===== src/rtl/link_tx_gearbox.sv =====
// link_tx_gearbox: serialises ARQ link words into LSB-first PHY beats with abort and statistics.
// Ports: clk/rst (sync, active-high); tx_link_* / tx_prio offer a word, tx_accept / tx_reject answer it;
// link_up / phy_ready come from the PHY; phy_* carry beats with sof/eof/prio framing and an abort pulse;
// words_sent / words_rejected are saturating counters.
package fatmeshy_pkg;
  localparam int LINK_WORD_SIZE = 20;
endpackage

module link_tx_gearbox #(
  parameter int WORD_WIDTH = fatmeshy_pkg::LINK_WORD_SIZE,
  parameter int LANE_WIDTH = 8,
  parameter int CNT_WIDTH  = 16
) (
  input  logic                  clk,
  input  logic                  rst,
  input  logic                  tx_link_valid,
  input  logic [WORD_WIDTH-1:0] tx_link_data,
  input  logic                  tx_prio,
  output logic                  tx_accept,
  output logic                  tx_reject,
  input  logic                  link_up,
  input  logic                  phy_ready,
  output logic                  phy_valid,
  output logic [LANE_WIDTH-1:0] phy_data,
  output logic                  phy_sof,
  output logic                  phy_eof,
  output logic                  phy_prio,
  output logic                  phy_abort,
  output logic [CNT_WIDTH-1:0]  words_sent,
  output logic [CNT_WIDTH-1:0]  words_rejected
);
  localparam int BEATS = (WORD_WIDTH + LANE_WIDTH - 1) / LANE_WIDTH;
  localparam int BW = $clog2(BEATS);
  localparam int SW = BEATS * LANE_WIDTH;
  typedef enum logic {IDLE, SEND} state_e;
  state_e state_q, state_d;
  logic [BW-1:0] beat_q, beat_d;
  logic [SW-1:0] shift_q, shift_d;
  logic [CNT_WIDTH-1:0] sent_q, sent_d, rej_q, rej_d;
  logic prio_q, prio_d, abort_q, abort_d, send, last, on;
  always_comb begin
    send = state_q == SEND;
    last = send & phy_ready & (beat_q == BW'(BEATS - 1));
    tx_accept = !rst & tx_link_valid & link_up & (!send | last);
    tx_reject = !rst & tx_link_valid & !link_up;
    // a last beat consumed while the link drops still completes; only a truncated word aborts
    state_d = tx_accept ? SEND : (last | !link_up) ? IDLE : state_q;
    beat_d = tx_accept ? '0 : (send & phy_ready) ? beat_q + 1'b1 : beat_q;
    // the current beat always sits in the low lane, so shift right as beats are consumed
    shift_d = tx_accept ? SW'(tx_link_data) : (send & phy_ready) ? shift_q >> LANE_WIDTH : shift_q;
    prio_d = tx_accept ? tx_prio : prio_q;
    abort_d = send & !link_up & !last;
    sent_d = sent_q + CNT_WIDTH'(last & ~&sent_q);
    rej_d = rej_q + CNT_WIDTH'(tx_reject & ~&rej_q);
    // outputs are gated by rst so they read zero for the whole reset cycle
    on = send & !rst;
    phy_valid = on;
    phy_data = on ? shift_q[LANE_WIDTH-1:0] : '0;
    phy_sof = on & (beat_q == '0);
    phy_eof = on & (beat_q == BW'(BEATS - 1));
    phy_prio = on & prio_q;
    phy_abort = abort_q & !rst;
    words_sent = sent_q;
    words_rejected = rej_q;
  end
  always_ff @(posedge clk) begin
    if (rst) begin
      state_q <= IDLE;
      beat_q <= '0;
      shift_q <= '0;
      prio_q <= 1'b0;
      abort_q <= 1'b0;
      sent_q <= '0;
      rej_q <= '0;
    end else begin
      state_q <= state_d;
      beat_q <= beat_d;
      shift_q <= shift_d;
      prio_q <= prio_d;
      abort_q <= abort_d;
      sent_q <= sent_d;
      rej_q <= rej_d;
    end
  end
endmodule


===== config.mk =====
export PLATFORM = ihp-sg13g2
export DESIGN_NAME = link_tx_gearbox
export DESIGN_NICKNAME = d
export VERILOG_FILES = /design/src/rtl/link_tx_gearbox.sv
export SDC_FILE = /design/constraint.sdc
export NUM_CORES = 1
export LEC_CHECK = 0
export ABC_AREA = 0
export BUFFER_PORTS_ARGS = -buffer_cell sg13g2_buf_2
export CELL_PAD_IN_SITES_DETAIL_PLACEMENT = 0
export CELL_PAD_IN_SITES_GLOBAL_PLACEMENT = 1
export CORE_AREA = 20 20 136 139
export CTS_BUF_LIST = sg13g2_buf_16
export DETAILED_ROUTE_END_ITERATION = 8
export DIE_AREA = 0 0 156 159
export HOLD_SLACK_MARGIN = 0.06
export MAX_ROUTING_LAYER = Metal4
export PLACE_DENSITY = 0.88
export REMOVE_ABC_BUFFERS = 1
export SLEW_MARGIN = 10
export SYNTH_ARGS = -nofsm -noshare
export SYNTH_HDL_FRONTEND = slang
export SYNTH_SLANG_ARGS = --single-unit

===== constraint.sdc =====
create_clock -name clk -period 1.35 [get_ports clk]
set_input_delay 0.135 -clock clk [delete_from_list [all_inputs] [get_ports clk]]
set_output_delay 0.135 -clock clk [all_outputs]
set_load 0.05 [all_outputs]

===== ihp-sg13g2_excerpts/config.mk =====
# From ihp-sg13g2/config.mk (excerpt)
# The design's config.mk overrides what is set with ?=.
export DONT_USE_CELLS += \
sg13g2_lgcp_1 \
sg13g2_sighold \
sg13g2_slgcp_1 \
sg13g2_dfrbp_2
export CORE_MARGIN ?= 17.5
export PLACE_DENSITY ?= 0.65
export MIN_ROUTING_LAYER    ?= Metal2
export MAX_ROUTING_LAYER    ?= Metal5

===== ihp-sg13g2_excerpts/tech.lef =====
# From ihp-sg13g2/lef/sg13g2_tech.lef (excerpt)
LAYER Metal1
  TYPE ROUTING ;
  DIRECTION HORIZONTAL ;
  PITCH 0.42 ;
  WIDTH 0.16 ;
END Metal1
LAYER Metal2
  TYPE ROUTING ;
  DIRECTION VERTICAL ;
  PITCH 0.48 ;
  WIDTH 0.20 ;
END Metal2
LAYER Metal3
  TYPE ROUTING ;
  DIRECTION HORIZONTAL ;
  PITCH 0.42 ;
  WIDTH 0.20 ;
END Metal3
LAYER Metal4
  TYPE ROUTING ;
  DIRECTION VERTICAL ;
  PITCH 0.48 ;
  WIDTH 0.20 ;
END Metal4
LAYER Metal5
  TYPE ROUTING ;
  DIRECTION HORIZONTAL ;
  PITCH 0.42 ;
  WIDTH 0.20 ;
END Metal5
# From ihp-sg13g2/lef/sg13g2_stdcell.lef (excerpt)
SITE CoreSite
  CLASS CORE ;
  SIZE 0.48 BY 3.78 ;
END CoreSite

===== ihp-sg13g2_excerpts/setRC.tcl =====
# From ihp-sg13g2/setRC.tcl (excerpt)
# Resistance in kohm and capacitance in pF, per um of wire. Final timing uses extracted values instead.
set_layer_rc -layer Metal2 -resistance 2.53519E-03 -capacitance 1.69121E-04
set_layer_rc -layer Metal3 -resistance 1.54329E-03 -capacitance 1.82832E-04
set_layer_rc -layer Metal4 -resistance 6.31424E-04 -capacitance 1.66454E-04
set_layer_rc -layer Metal5 -resistance 6.84051E-04 -capacitance 8.57431E-05
set_wire_rc -signal -resistance 2.07259E-03 -capacitance 1.73072E-04
set_wire_rc -clock -resistance 2.48603E-03 -capacitance 1.44812E-04

===== ihp-sg13g2_excerpts/cells.lib =====
/* An excerpt, not the whole library; the values are those that the flow read. Cells: for some kinds
   of gate, the type with the most total area after synthesis (run 1). It also covers part of the
   worst setup path after layout (run 1). Some of that path's arcs have their delay table, in full.
   Other cells, attributes and tables are omitted. */
/* ihp-sg13g2/lib/sg13g2_stdcell_typ_1p20V_25C.lib */
library (sg13g2_stdcell_typ_1p20V_25C) {
  delay_model : table_lookup;
  capacitive_load_unit (1,pf);
  leakage_power_unit : "1pW";
  time_unit : "1ns";
  voltage_unit : "1V";
  nom_temperature : 25;
  nom_voltage : 1.2;
  operating_conditions (sg13g2_stdcell_typ_1p20V_25C) {
    process : 1;
    temperature : 25;
    voltage : 1.2;
  }
  lu_table_template (TIMING_DELAY_7x7ds1) {
    variable_1 : input_net_transition;
    variable_2 : total_output_net_capacitance;
  }
  cell (sg13g2_and2_1) {
    area : 9.072;
    pin (X) {
      direction : "output";
      function : "(A*B)";
      timing () {
        related_pin : "B";
        timing_sense : positive_unate;
        timing_type : combinational;
        cell_rise (TIMING_DELAY_7x7ds1) {
          index_1 ("0.0186, 0.0966, 0.174, 0.3294, 0.6408, 1.263, 2.5074");
          index_2 ("0.001, 0.0234, 0.039, 0.0648, 0.108, 0.18, 0.3");
          values ( \
            "0.0708644, 0.139707, 0.183297, 0.254913, 0.374553, 0.573992, 0.906072", \
            "0.101782, 0.171414, 0.21506, 0.286705, 0.406499, 0.60576, 0.938076", \
            "0.12286, 0.19369, 0.237393, 0.309169, 0.428788, 0.628273, 0.960245", \
            "0.153264, 0.226618, 0.270243, 0.341977, 0.461873, 0.661303, 0.993491", \
            "0.194895, 0.275986, 0.319144, 0.390797, 0.510158, 0.709518, 1.04161", \
            "0.249501, 0.343695, 0.388548, 0.460117, 0.57928, 0.778562, 1.11102", \
            "0.321032, 0.436225, 0.485923, 0.559083, 0.679413, 0.879465, 1.2122" \
          );
        }
      }
    }
    pin (A) {
      direction : "input";
      capacitance : 0.00254256;
    }
    pin (B) {
      direction : "input";
      capacitance : 0.00253612;
    }
  }
  cell (sg13g2_buf_1) {
    area : 7.2576;
    pin (X) {
      direction : "output";
      function : "A";
      timing () {
        related_pin : "A";
        timing_sense : positive_unate;
        timing_type : combinational;
        cell_rise (TIMING_DELAY_7x7ds1) {
          index_1 ("0.0186, 0.0966, 0.174, 0.3294, 0.6408, 1.263, 2.5074");
          index_2 ("0.001, 0.0234, 0.039, 0.0648, 0.108, 0.18, 0.3");
          values ( \
            "0.0497009, 0.115315, 0.158891, 0.230819, 0.350969, 0.551218, 0.884669", \
            "0.0829743, 0.149228, 0.192875, 0.26469, 0.385024, 0.585176, 0.91895", \
            "0.103788, 0.170779, 0.214343, 0.286279, 0.406452, 0.606907, 0.940268", \
            "0.132908, 0.202704, 0.246186, 0.317797, 0.437829, 0.63809, 0.971759", \
            "0.172056, 0.249008, 0.292117, 0.363637, 0.483223, 0.683356, 1.01661", \
            "0.224761, 0.315172, 0.358203, 0.429152, 0.5489, 0.747993, 1.08054", \
            "0.295565, 0.406667, 0.45348, 0.525325, 0.64542, 0.845755, 1.1786" \
          );
        }
      }
    }
    pin (A) {
      direction : "input";
      capacitance : 0.00226339;
    }
  }
  cell (sg13g2_dfrbpq_1) {
    area : 48.9888;
    cell_leakage_power : 510.516;
    pin (Q) {
      direction : "output";
      function : "IQ";
    }
    pin (CLK) {
      direction : "input";
      capacitance : 0.00276968;
    }
    pin (D) {
      direction : "input";
      capacitance : 0.00141962;
    }
    pin (RESET_B) {
      direction : "input";
      capacitance : 0.00508666;
    }
    ff (IQ,IQN) {
      clear : "RESET_B'";
      clocked_on : "CLK";
      next_state : "D";
    }
  }
  cell (sg13g2_inv_1) {
    area : 5.4432;
    pin (Y) {
      direction : "output";
      function : "!(A)";
      timing () {
        related_pin : "A";
        timing_sense : negative_unate;
        timing_type : combinational;
        cell_rise (TIMING_DELAY_7x7ds1) {
          index_1 ("0.0186, 0.0966, 0.174, 0.3294, 0.6408, 1.263, 2.5074");
          index_2 ("0.001, 0.0234, 0.039, 0.0648, 0.108, 0.18, 0.3");
          values ( \
            "0.0205647, 0.0848969, 0.128137, 0.199515, 0.318905, 0.518173, 0.849492", \
            "0.0398334, 0.127379, 0.172342, 0.243951, 0.363448, 0.563548, 0.894211", \
            "0.0494593, 0.16103, 0.211237, 0.285953, 0.405855, 0.604919, 0.93662", \
            "0.06145, 0.213087, 0.276414, 0.363301, 0.491278, 0.693125, 1.02497", \
            "0.0755205, 0.288689, 0.374069, 0.487653, 0.64212, 0.86334, 1.20383", \
            "0.0904964, 0.386189, 0.508826, 0.663145, 0.869187, 1.1435, 1.52963", \
            "0.103076, 0.507299, 0.680755, 0.904929, 1.19043, 1.56201, 2.05537" \
          );
        }
      }
    }
    pin (A) {
      direction : "input";
      capacitance : 0.00286745;
    }
  }
  cell (sg13g2_mux2_1) {
    area : 18.144;
    cell_leakage_power : 246.339;
    pin (X) {
      direction : "output";
      function : "(!S*A0)+(S*A1)";
    }
    pin (A0) {
      direction : "input";
      capacitance : 0.00278055;
    }
    pin (A1) {
      direction : "input";
      capacitance : 0.00288461;
    }
    pin (S) {
      direction : "input";
      capacitance : 0.00505031;
    }
  }
  cell (sg13g2_nor2_1) {
    area : 7.2576;
    cell_leakage_power : 82.9235;
    pin (Y) {
      direction : "output";
      function : "!(A+B)";
    }
    pin (A) {
      direction : "input";
      capacitance : 0.00304068;
    }
    pin (B) {
      direction : "input";
      capacitance : 0.00291906;
    }
  }
  cell (sg13g2_o21ai_1) {
    area : 9.072;
    cell_leakage_power : 126.64;
    pin (Y) {
      direction : "output";
      function : "!((A1+A2)*B1)";
    }
    pin (A1) {
      direction : "input";
      capacitance : 0.00337155;
    }
    pin (A2) {
      direction : "input";
      capacitance : 0.0033406;
    }
    pin (B1) {
      direction : "input";
      capacitance : 0.00320963;
    }
  }
}

==> Use of the excerpt's cells after synthesis (run 1) <==
{ "synth_cells_by_type": {"columns": ["lib_cell", "n", "area_um2"], "rows": [
  ["dfrbpq_1", 57, 2792.4],
  ["nor2_1", 57, 413.7],
  ["mux2_1", 14, 254.0],
  ["o21ai_1", 23, 208.7],
  ["and2_1", 18, 163.3],
  ["inv_1", 12, 65.3],
  ["buf_1", 6, 43.5],
  ["other types (23)", 152, 1648.9],
  ["all cells", 339, 5589.8]
]} }

==> Worst setup path after layout (run 1), arc by arc <==
Loads are pin plus wire capacitance. Wire resistance can move a delay away from a plain table lookup.
{ "layout_path_start": {"kind": "register to output", "launch_clock_arrival_ns": 0.2020} }
{ "layout_path_arcs": {"columns": ["lib_cell", "arc", "edges", "input_wire_delay_ns", "in_slew_ns", "fanout", "load_cap_pF", "cell_delay_ns"], "rows": [
  ["dfrbpq_1", "CLK->Q", "rise->rise", 0.0000, 0.0218, 4, 0.0140, 0.1955],
  ["nand2_1", "A->Y", "rise->fall", 0.0002, 0.0652, 4, 0.0195, 0.1305],
  ["inv_1", "A->Y", "fall->rise", 0.0002, 0.1250, 6, 0.0297, 0.1584],
  ["buf_1", "A->X", "rise->rise", 0.0006, 0.1374, 5, 0.0195, 0.1487],
  ["and2_1", "B->X", "rise->rise", 0.0003, 0.0880, 1, 0.0049, 0.1106],
  ["buf_2", "A->X", "rise->rise", 0.0000, 0.0343, 1, 0.0529, 0.1419]
]} }
{ "layout_capture": {"t_arrival_ns": 1.0899, "t_required_ns": 1.2150, "path_slack_ns": 0.1251} }

==> run metrics, run 1 <==
status finished with violations; failing checks fanout limit; Layout Skew 0.0126 ns; RSZ-0062 raised after global routing false; Util after Layout 56.8%; Setup Slack @ Placement 0.0845 ns; PD cells 671 nW/µm²; crit path capture type output pin; Placed Cells 475; DR vias 2704; CORE AREA 13100 µm²; max-fanout violation count 1; Metal4 Track Usage GR 0%; #FFs+latches synth 57; area of the mapped netlist 5590 µm²; Unique masters post-synth 30; Slew HR 88.9%; final hold vios 0; Post-synth top flop dfrbpq_1; Critical Path Slowest Stage Cell dfrbpq_1; crit-path max FO 6; Metal2 global-route usage 15.7%; initial antenna violation count 0; Pre-Repair DR Iteration Count 4; Placement Rows 30; sequential share of the synthesized area 50.0%; post-route ant nets 0; WL/cell 22.4 µm; CTS Buffer Depth 2; # port buffers 72; Fillers 758; GR Layer Usage Metal3 10.2%; clock-pin slew on the worst setup and hold paths 0.02 ns; Setup TNS Final 0 ns; Synth Area per Inst 16.5 µm²; Leakage 394 nW; Clock Root Buffer buf_16; nets 520; CP cell instances nand2_1 > inv_1 > buf_1 > and2_1 > buf_2; Worst-Margin Slew 0.278 ns; first-pass GRT wire length 17700 µm; # diodes 0; Yosys Warn Count 1; gr usage total 8.75%; post-route cell area 7450 µm²; Mapped Cells 339; Req. time, crit path 1.22 ns; remaining global-route overflow 0; DRC 0; post-route insts no fill 499; CTS tree done; die width 156 µm; GP Congestion 0.601; final wirelength 11200 µm; post-detail-place hpwl 8840 µm; Skew-Pair Late Insertion Delay 0.21 ns; largest net degree at the start of global routing 17; postcts setup bufs 0; H-tree Lvls 4; DP Area 6630 µm²; max-cap viol count 0; Starting DRT DRC Count 89; P&R area growth vs syn 33.3%; layer with the highest usage Metal2; final count of pins violating max slew 0; hold_buf cts 0; n_taps 0; Setup CP Type reg -> out; Die Y 159 µm; Worst path max stage delay 0.20 ns; die area 24800 µm²; VDD IR-drop max 14.2 mV; Top Ports 73; Max Freq 816 MHz; setup ws final 0.125 ns; share of cells above drive strength 1 21.4%; Starting Density 42.6%; CTS Buf Count 17; Num Clock Sinks 57; final setup fails 0; vias in the first global route 2865; Final min period 1.22 ns; routed vias/inst 5.42; crit path DAT 1.09 ns; min-delay worst type in -> reg; Final Cycle Share 90.7%; Setup crit start kind flop
-- cells in the mapped netlist (4+ instances only) --
| cell type | n | area share [%] |
|---|---|---|
| a21oi_1 | 20 | 3.2 |
| buf_1 | 6 | 0.78 |
| o21ai_1 | 23 | 3.7 |
| nand3b_1 | 4 | 0.91 |
| buf_2 | 6 | 0.97 |
| buf_8 | 4 | 1.7 |
| and4_1 | 10 | 2.6 |
| inv_1 | 12 | 1.2 |
| nand3_1 | 9 | 1.5 |
| nor4_1 | 4 | 0.78 |
| nand2_1 | 14 | 1.8 |
| and3_1 | 7 | 1.6 |
| dfrbpq_1 | 57 | 50 |
| nor2b_1 | 13 | 2.1 |
| nor3_2 | 10 | 2.9 |
| a22oi_1 | 9 | 1.7 |
| nand4_1 | 6 | 1.2 |
| mux2_1 | 14 | 4.5 |
| nor2_1 | 57 | 7.4 |
| and2_1 | 18 | 2.9 |
| nor3_1 | 23 | 3.7 |
-- routing by layer --
| layer | vias to the layer above | routed length (µm) |
|---|---|---|
| Metal4 | 0 | 362 |
| Metal5 | - | 0 |
| Metal1 | 1486 | - |
| Metal3 | 50 | 4960 |
| Metal2 | 1168 | 5880 |
-- cells by family after synthesis --
group,Yosys count,share of synthesized area (%)
simple gates,181,30.8
flops,57,50.0
compound gates,55,9.44
buf+inv,30,4.87
mux,14,4.54
xor+xnor,1,0.260
other cells,1,0.130
-- stage by stage --
step,hold slack (ns),total power (W)
2_1_floorplan,0.188,0.00246
3_3_place_gp,0.293,0.00254
3_5_place_dp,0.297,0.00255
4_1_cts,0.0899,0.00504
5_1_grt,0.0854,0.00514
6_report,0.0946,0.00500
-- worst max-delay path, delay by kind of cell, from the launching register on --
kind,cells,cell delay (ns)
buffers and inverters,3,0.45
flip-flops,1,0.20
AND/OR/NAND/NOR,2,0.24
-- report_power, final --
group	switching [W]	internal [W]	total [W]
sequential	0.0000131	0.00234	0.00235
combinational	0.000117	0.0000652	0.000182
clock	0.000642	0.00183	0.00247
total	0.000772	0.00423	0.00500
-- layout by cell type, fill, tap and decap left out --
master and n:
buf_2 73, nor2_1 57, dfrbpq_1 57, tiehi 57
nor3_1 23, o21ai_1 23, buf_1 23, a21oi_1 20
inv_1 19, and2_1 18, buf_16 17, nand2_1 14
mux2_1 14, nor2b_1 13, and4_1 10, nor3_2 10
nand3_1 9, a22oi_1 9, and3_1 7, nand4_1 6
nand3b_1 4, nor4_1 3, a21o_1 2, inv_2 2
nor2b_2 2, nand2b_1 2, nor4_2 2, and3_2 1
a221oi_1 1, xnor2_1 1
-- path summary, 6_finish.rpt --
check	startpoint	endpoint	slack [ns]	cells past startpoint
setup reg to reg	words_rejected[4]	words_rejected[10]	0.13	4
hold / removal	link_up	abort_q	0.09	2
hold reg to reg	prio_q	prio_q	0.30	2
setup / recovery	send	phy_data[2]	0.13	5
-- state kept, by name, indices dropped and copies added, names as in the netlist --
register / cells
words_sent: 16
prio_q: 1
send: 1
abort_q: 1
words_rejected: 16
beat_q: 2
shift_q: 20
-- cell type report --
| class | count | area [µm²] | share of cell area, % |
|---|---|---|---|
| inverters | 14 | 79.8 | 1.07 |
| repair buffers | 96 | 829 | 11.1 |
| clock inverters | 7 | 38.1 | 0.511 |
| multi-input cells | 251 | 2530 | 33.9 |
| clock buffers | 17 | 771 | 10.3 |
| flip-flops and latches | 57 | 2790 | 37.5 |
| tie cells | 57 | 414 | 5.55 |
-- timing repair --
| action | CTS | global route |
|---|---|---|
| hold endpoints to repair | 0 | 0 |
| setup endpoints to repair | 0 | 2 |
| resized for setup | 0 | 1 |
Power figures use the tool's default switching activity.
==> inputs of run 2 (changes only) <==
--- a/config.mk
+++ b/config.mk
@@ -15,7 +15,7 @@
 export DIE_AREA = 0 0 156 159
 export HOLD_SLACK_MARGIN = 0.06
 export MAX_ROUTING_LAYER = Metal4
-export PLACE_DENSITY = 0.88
+export PLACE_DENSITY = 0.82
 export REMOVE_ABC_BUFFERS = 1
 export SLEW_MARGIN = 10
 export SYNTH_ARGS = -nofsm -noshare
==> run 2 against run 1 <==
  * The run still ends with fanout limit unresolved
  * Hold slack gained 0.0073 ns
  * Register-to-register slack got worse by 0.02 ns
  * Sequential power about the same
  * Highest routed layer unchanged
==> run metrics, run 2 (synthesized netlist as in run 1, its figures left out) <==
status finished with violations; failing checks fanout limit; Setup TNS Final 0 ns; vias in the first global route 2935; final wirelength 11500 µm; VDD IR-drop max 15.4 mV; CTS Buffer Depth 2; Starting DRT DRC Count 107; Final Cycle Share 93.7%; crit path capture type output pin; Max Freq 791 MHz; gr usage total 9.09%; RSZ-0062 raised after global routing false; CORE AREA 13100 µm²; Slew HR 88.5%; GP Congestion 0.658; crit-path max FO 8; first-pass GRT wire length 18600 µm; max-cap viol count 0; Final min period 1.26 ns; largest net degree at the start of global routing 17; Skew-Pair Late Insertion Delay 0.21 ns; remaining global-route overflow 0; P_int 0.00423 W; final count of pins violating max slew 0; die area 24800 µm²; final hold vios 0; Placement Rows 30; CTS tree done; Net Sw Power 0.000791 W; die width 156 µm; H-tree Lvls 4; Setup crit start kind flop; Critical Path Slowest Stage Cell a21o_1; # diodes 0; n_taps 0; switching share of total power 15.7%; Worst path max stage delay 0.23 ns; Layout Skew 0.00412 ns; # port buffers 72; post-detail-place hpwl 9050 µm; Die Y 159 µm; CP cell instances nand3b_1 > a21o_1 > inv_2 > buf_2; Setup Slack @ Placement 0.0505 ns; Power, Total 0.00503 W; most frequent cells in the layout buf_2, nor2_1, dfrbpq_1, tiehi, buf_1; crit path DAT 1.13 ns; routed vias/inst 5.43; share of cells above drive strength 1 22.0%; Crit path max-delay family buffers and inverters; Most flops, register shift_q; WL/cell 22.7 µm; DRC 0; Leakage 395 nW; Num Clock Sinks 57; Util after Layout 57.4%; DR vias 2743; PD cells 667 nW/µm²; Top Ports 73; Pre-Repair DR Iteration Count 4; Comb pwr share 3.8%; critical path buffer and inverter count 2; max-fanout violation count 1; Clock Root Buffer buf_16; clock-pin slew on the worst setup and hold paths 0.02 ns; Starting Density 42.6%; Req. time, crit path 1.22 ns; Largest register FFs 20; setup ws final 0.0856 ns; Clk network pwr share 49.5%; P&R area growth vs syn 34.7%; Worst-Margin Slew 0.289 ns; min-delay worst type in -> reg; CTS Buf Count 17; post-route ant nets 0; final setup fails 0; Setup CP Type reg -> out; nets 526; most common cell after layout, fill and taps aside buf_2; initial antenna violation count 0; register share of total power 46.8%
run 2: final timing paths:
check                    startpoint            endpoint  slack [ns]  cells past startpoint
setup / recovery          beat_q[0]           tx_accept        0.09                      4
hold / removal              tx_prio              prio_q        0.10                      3
setup reg to reg  words_rejected[1]  words_rejected[10]        0.11                      4
hold reg to reg         shift_q[12]         shift_q[12]        0.31                      2
run 2: layout make-up:
class	instances	area, µm²
Sequential cell	57	2790
Tie cell	57	414
Inverter	14	79.8
Clock buffer	17	771
Fill cell	720	5590
Multi-Input combinational cell	251	2520
Clock inverter	7	38.1
Timing Repair Buffer	102	914
run 2: stage by stage:
stage                     hold slack, ns  instance area, µm²  cells
after global routing              0.0850                7530    505
after detailed placement           0.297                6700    480
after CTS                         0.0865                7510    504
final                              0.102                7530    505
after global placement             0.289                6700    480
after floorplan                    0.188                5800    379
run 2: metal layers:
layer	GRT usage (%)	routed length (µm)	vias up
Metal4	0	103	0
Metal1	-	-	1504
Metal2	16.0	6070	1217
Metal5	-	0	-
Metal3	10.8	5310	22
run 2: tightest hold or removal path: cells and delay by family:
kind                   cells  cell delay [ns]
buffers and inverters      1             0.06
AOI/OAI and AO/OA          1             0.05
and+or+nand+nor            1             0.03
run 2: power by group through the flow:
stage	clock, W	combinational, W	sequential (W)
after floorplan	0	0.0000980	0.00237
after global placement	0	0.000184	0.00237
after detailed placement	0	0.000186	0.00237
after CTS	0.00252	0.000188	0.00235
after global routing	0.00259	0.000213	0.00235
final	0.00249	0.000190	0.00235
run 2: what timing repair did:
action / in CTS / in global routing
setup endpoints to repair: 8 / 13
hold buffers: 0 / 0
pin swaps: 0 / 2
resized for setup: 1 / 2
setup buffers: 0 / 1
==> inputs of run 3 (changes only) <==
--- a/config.mk
+++ b/config.mk
@@ -8,14 +8,14 @@
 export ABC_AREA = 0
 export BUFFER_PORTS_ARGS = -buffer_cell sg13g2_buf_2
 export CELL_PAD_IN_SITES_DETAIL_PLACEMENT = 0
-export CELL_PAD_IN_SITES_GLOBAL_PLACEMENT = 1
-export CORE_AREA = 20 20 136 139
+export CELL_PAD_IN_SITES_GLOBAL_PLACEMENT = 2
+export CORE_AREA = 20 20 146 149
 export CTS_BUF_LIST = sg13g2_buf_16
 export DETAILED_ROUTE_END_ITERATION = 8
-export DIE_AREA = 0 0 156 159
+export DIE_AREA = 0 0 166 169
 export HOLD_SLACK_MARGIN = 0.06
 export MAX_ROUTING_LAYER = Metal4
-export PLACE_DENSITY = 0.82
+export PLACE_DENSITY = 0.84
 export REMOVE_ABC_BUFFERS = 1
 export SLEW_MARGIN = 10
 export SYNTH_ARGS = -nofsm -noshare
==> run 3 against run 2 <==
  * The run still ends with fanout limit unresolved
  * Sequential share of layout area is 0.33 points higher
  * Clock-buffer cell count stayed put
  * Register-to-register slack better by 0.03 ns
  * Critical endpoint is now phy_prio
  * Largest power group unchanged
==> run metrics, run 3 (synthesized netlist as in run 1, its figures left out) <==
status finished with violations; failing checks fanout limit; Setup CP Type reg -> out; die width 166 µm; remaining global-route overflow 0; Most flops, register shift_q; Req. time, crit path 1.22 ns; nets 521; Leakage 548 nW; P&R area growth vs syn 33.5%; first-pass GRT wire length 18900 µm; Setup crit start kind flop; Power, Total 0.00502 W; PD cells 672 nW/µm²; Pre-Repair DR Iteration Count 4; Max Freq 810 MHz; Top Ports 73; # port buffers 72; # diodes 0; crit path DAT 1.10 ns; hold_buf cts 0; final setup fails 0; final wirelength 11600 µm; Placement Rows 33; CORE AREA 15700 µm²; clock-pin slew on the worst setup and hold paths 0.02 ns; die area 28100 µm²; share of cells above drive strength 1 21.8%; crit path capture type output pin; Skew-Pair Late Insertion Delay 0.21 ns; post-detail-place hpwl 9390 µm; RSZ-0062 raised after global routing false; DR vias 2640; min-delay worst type in -> reg; initial antenna violation count 0; n_taps 0; Worst-Margin Slew 0.269 ns; CTS Buf Count 17; GP Congestion 0.667; most frequent cells in the layout buf_2, nor2_1, dfrbpq_1, tiehi; Starting Density 35.6%; most common cell after layout, fill and taps aside buf_2; H-tree Lvls 4; Largest register FFs 20; largest net degree at the start of global routing 17; Num Clock Sinks 57; Slew HR 89.3%; CTS Buffer Depth 2; max-cap viol count 0; Fillers 980; DRC 0; Die Y 169 µm; final count of pins violating max slew 0; routed vias/inst 5.28; Final Cycle Share 91.5%; Clock Root Buffer buf_16; post-route ant nets 0; VDD IR-drop max 18.8 mV; Starting DRT DRC Count 84; CTS tree done; vias in the first global route 2905; Final min period 1.24 ns; WL/cell 23.3 µm; Setup TNS Final 0 ns; final hold vios 0; max-fanout violation count 1; Layout Skew 0.00546 ns; gr usage total 8.31%; crit-path max FO 8
run 3: cell types whose count changed in the layout (fill, tap and decap cells not counted), sizes merged:
cell / before / now
buf: 119 / 114
run 3: area by class of cell:
cell class	instances	area (µm²)	area share, %
Clock buffer	17	771	10.3
Clock inverter	7	38.1	0.510
Inverter	14	79.8	1.07
Multi-Input combinational cell	251	2530	33.9
Sequential cell	57	2790	37.4
Tie cell	57	414	5.54
Timing Repair Buffer	97	840	11.3
run 3: worst paths after layout:
| path | from | end | slack (ns) | cells after the start |
|---|---|---|---|---|
| setup / recovery | send | phy_prio | 0.11 | 5 |
| hold / removal | tx_prio | prio_q | 0.10 | 3 |
| setup reg to reg | words_sent[1] | words_sent[14] | 0.14 | 5 |
| hold reg to reg | prio_q | prio_q | 0.30 | 2 |
run 3: layer usage:
layer,vias up,wire length (µm),track usage [%]
Metal1,1494,-,-
Metal5,-,0,-
Metal2,1138,6320,15.1
Metal4,0,44,0
Metal3,8,5280,9.43
run 3: stage by stage:
step	setup slack, ns	utilization (%)	cell area (µm²)	hold slack [ns]	instances
5_1_grt	0.00377	47.6	7460	0.0970	500
6_report	0.115	47.6	7460	0.102	500
3_5_place_dp	0.118	42.4	6640	0.295	476
3_3_place_gp	0.132	42.4	6640	0.287	476
4_1_cts	0.0919	47.5	7450	0.0802	500
2_1_floorplan	0.0396	-	5800	0.188	379
run 3: report_power, final:
group          switching [W]  internal [W]  total (W)
Clock               0.000657       0.00183    0.00248
Combinational       0.000116     0.0000653   0.000182
Sequential         0.0000139       0.00234    0.00235
run 3: what timing repair did:
action,4_1_cts,5_1_grt
setup buffers,0,0
endpoints found under the setup margin,0,1
resized for setup,0,1
run 3: critical path, stage by stage, from the launching register on:
cell and delay, ns:
dfrbpq_1 0.23, nand2_1 0.15, inv_1 0.12, buf_2 0.15
and2_1 0.11, buf_2 0.14
